<file path="src/rtl/pipe_hazard_ctrl_pkg.sv">
// Shared types and latency constants for the pipeline hazard controller.
// The mult/div unit imports the same latency constants.
package pipe_hazard_ctrl_pkg;

  localparam int MULT_CYCLES_DEF = 5;
  localparam int DIV_CYCLES_DEF  = 10;
  localparam int CNT_W_DEF       = 4;

  typedef enum logic {
    MD_IDLE = 1'b0,
    MD_BUSY = 1'b1
  } md_state_e;

  // en/clr bit order is {FD, DE, EM, MW}
  typedef struct packed {
    logic       pc_en;
    logic [3:0] en;
    logic [3:0] clr;
  } pipe_ctl_t;

  localparam pipe_ctl_t CTL_IDLE = '{
    pc_en: 1'b1,
    en:    4'b1111,
    clr:   4'b0000
  };

  localparam int FD = 3;
  localparam int DE = 2;
  localparam int EM = 1;
  localparam int MW = 0;

endpackage

</file>
<file path="src/rtl/pipe_hazard_ctrl_md_busy_tracker.sv">
// Mult/div busy tracker: 2-state FSM plus down-counter.
// Ports: clk, reset (async, active-low), md_start_E, md_is_div_E, exc_taken_M -> md_busy.
module md_busy_tracker
  import pipe_hazard_ctrl_pkg::*;
#(
  parameter int MULT_CYCLES = MULT_CYCLES_DEF,
  parameter int DIV_CYCLES  = DIV_CYCLES_DEF,
  parameter int CNT_W       = CNT_W_DEF
) (
  input  logic clk,
  input  logic reset,
  input  logic md_start_E,
  input  logic md_is_div_E,
  input  logic exc_taken_M,
  output logic md_busy
);

  md_state_e        state_q, state_d;
  logic [CNT_W-1:0] md_cnt, cnt_d;
  logic             issue;

  // An exception in the issue cycle cancels the mult/div.
  assign issue = md_start_E & ~exc_taken_M;

  always_ff @(posedge clk or negedge reset) begin
    if (!reset) begin
      state_q <= MD_IDLE;
      md_cnt  <= '0;
    end else begin
      state_q <= state_d;
      md_cnt  <= cnt_d;
    end
  end

  always_comb begin
    state_d = state_q;
    cnt_d   = md_cnt;
    unique case (state_q)
      MD_IDLE: begin
        if (issue) begin
          state_d = MD_BUSY;
          cnt_d   = md_is_div_E ?
                    CNT_W'(DIV_CYCLES - 1) :
                    CNT_W'(MULT_CYCLES - 1);
        end
      end
      MD_BUSY: begin
        if (md_cnt == '0)
          state_d = MD_IDLE;
        else
          cnt_d = md_cnt - 1'b1;
      end
      default: begin
        state_d = MD_IDLE;
        cnt_d   = '0;
      end
    endcase
  end

  assign md_busy = (state_q == MD_BUSY) | issue;

endmodule

</file>
<file path="src/rtl/pipe_hazard_ctrl.sv">
// Pipeline register en/clr and PC enable: exception flush > stall > eret.
// Optional PIPE_HAZARD_STAT_EN adds stall_cycles/flush_count counters.
module pipe_hazard_ctrl
  import pipe_hazard_ctrl_pkg::*;
#(
  parameter int MULT_CYCLES = MULT_CYCLES_DEF,
  parameter int DIV_CYCLES  = DIV_CYCLES_DEF,
  parameter int CNT_W       = CNT_W_DEF
) (
  input  logic        clk,
  input  logic        reset,
  input  logic        hz_stall_D,
  input  logic        md_start_E,
  input  logic        md_is_div_E,
  input  logic        md_use_D,
  input  logic        exc_taken_M,
  input  logic        eret_D,
  output logic        pc_en,
  output logic        en_FD,
  output logic        en_DE,
  output logic        en_EM,
  output logic        en_MW,
  output logic        clr_FD,
  output logic        clr_DE,
  output logic        clr_EM,
  output logic        clr_MW,
  output logic        md_busy
`ifdef PIPE_HAZARD_STAT_EN
  ,
  output logic [31:0] stall_cycles,
  output logic [31:0] flush_count
`endif
);

  pipe_ctl_t ctl;
  logic      stall;
  logic      sel_exc;
  logic      sel_stall;
  logic      sel_eret;

  md_busy_tracker #(
    .MULT_CYCLES (MULT_CYCLES),
    .DIV_CYCLES  (DIV_CYCLES),
    .CNT_W       (CNT_W)
  ) u_md (
    .clk         (clk),
    .reset       (reset),
    .md_start_E  (md_start_E),
    .md_is_div_E (md_is_div_E),
    .exc_taken_M (exc_taken_M),
    .md_busy     (md_busy)
  );

  assign stall = hz_stall_D | (md_use_D & md_busy);

  // Disjoint selects encode the priority order.
  assign sel_exc   = exc_taken_M;
  assign sel_stall = ~exc_taken_M & stall;
  assign sel_eret  = ~exc_taken_M & ~stall & eret_D;

  always_comb begin
    ctl = CTL_IDLE;
    unique case (1'b1)
      sel_exc: begin
        ctl.clr = 4'b1111;
      end
      sel_stall: begin
        ctl.pc_en   = 1'b0;
        ctl.en[FD]  = 1'b0;
        ctl.clr[DE] = 1'b1;
      end
      sel_eret: begin
        ctl.clr[FD] = 1'b1;
      end
      default: ;
    endcase
  end

  assign pc_en  = ctl.pc_en;
  assign en_FD  = ctl.en[FD];
  assign en_DE  = ctl.en[DE];
  assign en_EM  = ctl.en[EM];
  assign en_MW  = ctl.en[MW];
  assign clr_FD = ctl.clr[FD];
  assign clr_DE = ctl.clr[DE];
  assign clr_EM = ctl.clr[EM];
  assign clr_MW = ctl.clr[MW];

`ifdef PIPE_HAZARD_STAT_EN
  always_ff @(posedge clk or negedge reset) begin
    if (!reset) begin
      stall_cycles <= '0;
      flush_count  <= '0;
    end else begin
      if (sel_stall)
        stall_cycles <= stall_cycles + 32'd1;
      if (sel_exc)
        flush_count <= flush_count + 32'd1;
    end
  end
`endif

endmodule

</file>
<file path="config.mk">
export PLATFORM = asap7
export DESIGN_NAME = pipe_hazard_ctrl
export DESIGN_NICKNAME = d
export VERILOG_FILES = /design/src/rtl/pipe_hazard_ctrl_pkg.sv /design/src/rtl/pipe_hazard_ctrl_md_busy_tracker.sv /design/src/rtl/pipe_hazard_ctrl.sv
export SDC_FILE = /design/constraint.sdc
export NUM_CORES = 1
export LEC_CHECK = 0
export BUFFER_PORTS_ARGS = -buffer_cell BUFx2_ASAP7_75t_R
export CAP_MARGIN = 20
export CORE_AREA = 1 1 5.1 5.3
export CORNER = TC
export DETAILED_ROUTE_END_ITERATION = 8
export DIE_AREA = 0 0 6.1 6.3
export GPL_ROUTABILITY_DRIVEN = 0
export PLACE_DENSITY = 0.61
export SYNTH_ARGS = -nofsm -noshare
export SYNTH_HDL_FRONTEND = slang
export SYNTH_SLANG_ARGS = --single-unit
export TNS_END_PERCENT = 5
</file>
<file path="constraint.sdc">
# times in ps, capacitances in fF
create_clock -name clk -period 200 [get_ports clk]
set_clock_uncertainty 5 [all_clocks]
set_input_delay 30 -clock clk [delete_from_list [all_inputs] [get_ports clk]]
set_output_delay 30 -clock clk [all_outputs]
set_load 5 [all_outputs]
</file>
==> reports/qor.yml, run 1 <==
dp.cells: 91
rows: 15
wirelength_um: 104
end_kind: "output port"
layout_common_cells: "15 x BUFx2, 8 x TIEHIx1, 7 x BUFx3, 5 x DFFASRHQNx1"
synth_cell_type_count: 21
syn_inst: 42
cp.depth: 5
synth-seq-cells: 5
vias: 439
die_area_um2: 38.43
crit_slowest_cell: "DFFASRHQNx1"
worstPathMaxFanout: 3
drc: 0
cp-start-kind: "register"
arrival_ps: 208
cp_top_family: "flip-flops"
grtUsageTotal_pct: 3.814
slew_viol_final: 0
vdd_ir_drop_max_uv: 5695
cts_setup_buffers: 0
m3WireLength_um: 51
layout-drive-gt1-share_pct: 53.73
insertion_delay_ps: 36
grt_pass1_vias: 450
grt_max_degree: 7
slew_headroom_pct: 84.15
power.switching_w: 0.00009100
dr_wl_m4_um: 11
areaGrowthSynthToFinish_pct: 51.50
fmax_ghz: 4.117
path_cells: "INVx3 -> AO21x1 -> AOI21x1 -> OR2x2 -> BUFx6f"
fin_crit_ps: 242.9
p_comb_share_pct: 58.7
fin_crit_sh_pct: 121.5
io_pins: 18
ys_seq_area_share_pct: 35.62
pre_cts_slack_ps: -8.999
drt-m2-wl_um: 30
clock_tree.root_cell: "BUFx2"
p_clk_share_pct: 13.4
hold_violations: 0
critPathKind: "reg -> out"
numCtsBuffers: 3
cts_tree: "done"
synth_area_um2: 5.322
grt_overflow: 0
fillers: 100
violations: "setup timing"
intPower_w: 0.0001460
setup_viol: 5
syn_area_per_cell_um2: 0.1267
rr_worst_depth: 5
cts.sinks: 5
drt-wirelength-per-cell_um: 1.072
core_um2: 16.40
num_antenna_cells: 0
hold_path_class: "in -> async"
start_util_pct: 32.45
drt_first_pass_iters: 2
clk_pin_slew_ps: 12
p_per_area_nw_per_um2: 29390
grt_pass1_wl_um: 176
worst_pin_slew_ps: 50.71
outcome: "finished, violations left"
tns_ps: -177.9
via_per_inst: 4.526
cts_buffer_depth: 2
fin_cells: 97
yosys_warnings: 1
cp_slowest_stage_delay_ps: 65
layout_commonest_cell: "BUFx2"
final_core_util_pct: 49.16
seqPwrFrac_pct: 27.9
setup_slack_ps: -42.92
ctsHtreeMaxLevel: 1
sw_frac_of_total_pct: 38.40
rsz0062_at_grt: "true"
timing.max_cap.violations: 0
port_buffers: 14
final_nets: 76
die_y_um: 6.300
hpwl_um: 88.30
crit_buf_inv: 2
leakagePower_nw: 5.717
ant_nets: 0
worst_ep_required_time_ps: 165
drtIter0Drc: 1
fp.dieW_um: 6.100
[per-stage QoR]
| step | instance area, um^2 | hold slack [ps] | power, W |
|---|---|---|---|
| 5_1_grt | 8.063 | 12.75 | 0.0002461 |
| 3_3_place_gp | 7.319 | 20.90 | 0.0001988 |
| 2_1_floorplan | 5.701 | 3.837 | 0.0001811 |
| 4_1_cts | 8.063 | 11.79 | 0.0002380 |
| 6_report | 8.063 | 12.15 | 0.0002370 |
| 3_5_place_dp | 7.319 | 20.81 | 0.0001988 |
[worst paths after layout]
| path | slack [ps] | endpoint | from |
|---|---|---|---|
| worst max-delay path | -43 | pc_en | u_md.state_q$_DFF_PN0_ |
| worst min-delay path | 12 | u_md.md_cnt[1]$_DFFE_PN0P_ | reset |
| worst max register to register | 4 | u_md.md_cnt[0]$_DFFE_PN0P_ | u_md.state_q$_DFF_PN0_ |
| worst min register to register | 60 | u_md.md_cnt[3]$_DFFE_PN0P_ | u_md.md_cnt[3]$_DFFE_PN0P_ |
| max in group asynchronous | 161 | u_md.state_q$_DFF_PN0_ | reset |
| min in group clk | 32 | u_md.md_cnt[3]$_DFFE_PN0P_ | md_start_E |
[synthesized netlist by cell type]
master       n  area, um^2
INVx1        4      0.1750
OA211x2      1      0.1166
DFFASRHQNx1  5       1.895
OR3x1        1     0.08748
NAND2x1      4      0.3499
AND3x1       2      0.1750
AO21x2       1      0.1021
TIEHIx1      1     0.04374
AOI21x1      1      0.1166
AND2x2       1     0.08748
AND5x1       1      0.1166
AO21x1       2      0.1750
BUFx6f       2      0.2916
INVx3        1     0.07290
OA21x2       3      0.3062
BUFx2        6      0.4374
OAI22x1      1      0.1458
OR2x2        1     0.08748
OAI21x1      2      0.2333
OA33x2       1      0.1458
XNOR2x2      1      0.1604
[sequential cells by signal (all words and copies together), names as in the netlist]
register and flops:
u_md.state_q 1, u_md.md_cnt 4
[area by class of cell]
cell class	instances	area (um^2)	area share (%)
sequential	5	1.895	23.51
multi-input combinational	23	2.406	29.84
inverter	5	0.2479	3.074
tie	8	0.3499	4.340
clock buffer	4	0.2916	3.617
timing repair buffer	22	1.997	24.77
tap	30	0.8748	10.85
[power groups by stage]
stage	Sequential, W	Clock [W]	Combinational, W
floorplan	0.0000662	0	0.000115
global placement	0.0000667	0	0.000132
detailed placement	0.0000668	0	0.000132
CTS	0.0000662	0.0000321	0.000140
global route	0.0000673	0.0000336	0.000145
finish	0.0000662	0.0000318	0.000139
[metal layers]
metal  vias to the layer above  global-route usage (%)  part of all wire [%]
M7                           -                       0                     0
M6                           0                       0                     0
M4                          14                   2.867                    11
M5                           0                   3.047                   8.7
M2                         218                   6.192                    29
M3                          31                   6.916                    49
M1                         176                       -                     -
[repair_timing]
action	CTS	global route
resized for setup	13	0
pin swaps	3	0
endpoints found under the setup margin	5	5
endpoints found under the hold margin	5	0
hold buffers	2	0
[kinds of logic after synthesis]
family / Yosys count / synth area share (%)
AND/OR/NAND/NOR: 10 / 16.99
flip-flops: 5 / 35.62
other: 1 / 0.8219
AO/OA/AOI/OAI: 12 / 25.21
XOR/XNOR: 1 / 3.014
buffers and inverters: 13 / 18.36
[worst reg2reg max path, stage by stage (launching register included)]
cell,delay [ps]
DFFASRHQNx1,67
BUFx3,33
NAND2x1,18
OA21x2,24
NAND2x1,7
OA211x2,36
No activity file was read; power rests on OpenSTA's default activity.
==> inputs of run 2 (changes only) <==
--- a/config.mk
+++ b/config.mk
@@ -9,6 +9,7 @@
 export CAP_MARGIN = 20
 export CORE_AREA = 1 1 5.1 5.3
 export CORNER = TC
+export CTS_BUF_LIST = BUFx4_ASAP7_75t_R BUFx8_ASAP7_75t_R BUFx16f_ASAP7_75t_R
 export DETAILED_ROUTE_END_ITERATION = 8
 export DIE_AREA = 0 0 6.1 6.3
 export GPL_ROUTABILITY_DRIVEN = 0
==> reports/qor.yml, run 2 (synthesis results as in run 1) <==
final_core_util_pct: 49.87  # +0.71 points
wirelength_um: 104  # unchanged
areaGrowthSynthToFinish_pct: 53.69
rrSetupSlack_ps: 5  # about the same
p_clk_share_pct: 18.8  # +5.4 points
setup_slack_ps: -52.74  # -9.812 ps
drt-wirelength-per-cell_um: 1.072  # unchanged
seqPwrFrac_pct: 26.2  # -1.7 points
ant_nets: 0  # unchanged
cts_tree: "done"
tns_ps: -227.0  # -49.10 ps
timing.rr.start: "u_md.state_q$_DFF_PN0_"
fin_crit_ps: 252.7  # +9.811 ps
fp.dieW_um: 6.100  # unchanged
layout_common_cells: "11 x BUFx2, 8 x TIEHIx1, 7 x BUFx3, 5 x DFFASRHQNx1"
clock_tree.root_cell: "BUFx4"
fillers: 100  # unchanged
grt_pass1_vias: 445  # -1.1%
worstPathMaxFanout: 3  # unchanged
slew_viol_final: 0  # unchanged
critPathKind: "reg -> out"
p_comb_share_pct: 55.1  # -3.6 points
start_util_pct: 32.45  # unchanged
setup_viol: 5  # unchanged
clk_pin_slew_ps: 11  # about the same
cp_top_family: "flip-flops"
die_area_um2: 38.43  # unchanged
grt_pass1_wl_um: 176  # unchanged
numCtsBuffers: 3  # unchanged
grtUsageTotal_pct: 3.814  # unchanged
grt_max_degree: 7  # unchanged
rows: 15  # unchanged
arrival_ps: 218  # +10 ps
largest_reg_flops: 4  # unchanged
vias: 432  # -1.6%
layout_commonest_cell: "BUFx2"
end_kind: "output port"
rsz0062_at_grt: "true"
leakagePower_nw: 5.922  # +3.6%
intPower_w: 0.0001614  # +11%
worst_pin_slew_ps: 50.57  # -0.1362 ps
via_per_inst: 4.454  # -1.6%
fin_crit_sh_pct: 126.4  # +4.9 points
final_nets: 76  # unchanged
hold_violations: 0  # unchanged
vdd_ir_drop_max_uv: 6483  # +14%
crit_buf_inv: 2  # unchanged
die_y_um: 6.300  # unchanged
cts_setup_buffers: 0  # unchanged
sw_frac_of_total_pct: 36.20  # -2.2 points
reg_top3: "u_md.md_cnt x4, u_md.state_q x1"
p_per_area_nw_per_um2: 30920  # +5.2%
insertion_delay_ps: 45  # +9 ps
drtIter0Drc: 4  # +3
path_cells: "INVx3 -> AO21x1 -> AOI21x1 -> OR2x2 -> BUFx6f"
layout-drive-gt1-share_pct: 53.73  # unchanged
cp-start-kind: "register"
violations: "setup timing"
timing.max_cap.violations: 0  # unchanged
power.switching_w: 0.00009155  # +0.60%
fmax_ghz: 3.957  # -3.9%
crit_slowest_cell: "DFFASRHQNx1"
hpwl_um: 88.30  # unchanged
pre_cts_slack_ps: -8.999  # unchanged
cp_slowest_stage_delay_ps: 65  # about the same
port_buffers: 14  # unchanged
outcome: "finished, violations left"
core_um2: 16.40  # unchanged
grt_overflow: 0  # unchanged
largest-register: "u_md.md_cnt"
io_pins: 18  # unchanged
cts_buffer_depth: 2  # unchanged
drt_first_pass_iters: 2  # unchanged
slew_headroom_pct: 84.20  # about the same
num_antenna_cells: 0  # unchanged
drc: 0  # unchanged
cts.sinks: 5  # unchanged
critPathLaunch: "u_md.state_q$_DFF_PN0_"
worst_ep_required_time_ps: 165  # about the same
ctsHtreeMaxLevel: 1  # unchanged
hold_path_class: "in -> async"
run 2: cell types whose count changed in the layout (fill, tap and decap cells not counted):
cell,delta
BUFx4,+4
BUFx2,-4
run 2: through the flow:
step                      area, um^2  instances  hold WS, ps  power (W)
after floorplan                5.701         49        3.837  0.0001811
after global placement         7.319         91        20.90  0.0001988
after detailed placement       7.319         91        20.81  0.0001988
after CTS                      8.179         97        3.042  0.0002536
after global routing           8.179         97        4.492  0.0002618
final                          8.179         97        2.869  0.0002529
run 2: path summary, 6_finish.rpt:
check                           cells past startpoint                    endpoint
worst max register to register                      5  u_md.md_cnt[0]$_DFFE_PN0P_
min in group clk                                    4  u_md.md_cnt[3]$_DFFE_PN0P_
max in group asynchronous                           3      u_md.state_q$_DFF_PN0_
worst max-delay path                                5                       pc_en
worst min register to register                      1  u_md.md_cnt[3]$_DFFE_PN0P_
worst min-delay path                                3  u_md.md_cnt[1]$_DFFE_PN0P_
run 2: area by class of cell:
cell class / count / area [um^2] / area share, %
sequential: 5 / 1.895 / 23.17
tap: 30 / 0.8748 / 10.70
inverter: 5 / 0.2479 / 3.030
tie: 8 / 0.3499 / 4.278
multi-input combinational: 23 / 2.406 / 29.41
clock buffer: 4 / 0.4082 / 4.991
timing repair buffer: 22 / 1.997 / 24.42
run 2: power groups by stage:
stage	Sequential (W)	Clock (W)	Combinational [W]
5_1_grt	0.0000673	0.0000493	0.000145
2_1_floorplan	0.0000662	0	0.000115
6_report	0.0000662	0.0000475	0.000139
3_3_place_gp	0.0000667	0	0.000132
4_1_cts	0.0000662	0.0000477	0.000140
3_5_place_dp	0.0000668	0	0.000132
run 2: timing repair:
item | in CTS | in global routing
hold endpoints to repair | 5 | 0
resized for setup | 13 | 0
hold buffers | 2 | 0
pin swaps | 3 | 0
endpoints found under the setup margin | 5 | 5
run 2: worst register-to-register path, stage by stage, from the launching register on:
cell,delay [ps]
DFFASRHQNx1,67
BUFx3,33
NAND2x1,18
OA21x2,24
NAND2x1,7
OA211x2,36
run 2: routing by layer:
layer / wire [um] / GRT usage [%] / up-vias
M3: 49 / 6.835 / 29
M6: 0 / 0 / 0
M5: 11 / 3.373 / 0
M4: 12 / 2.523 / 16
M7: 0 / 0 / -
M2: 31 / 6.295 / 211
M1: - / - / 176
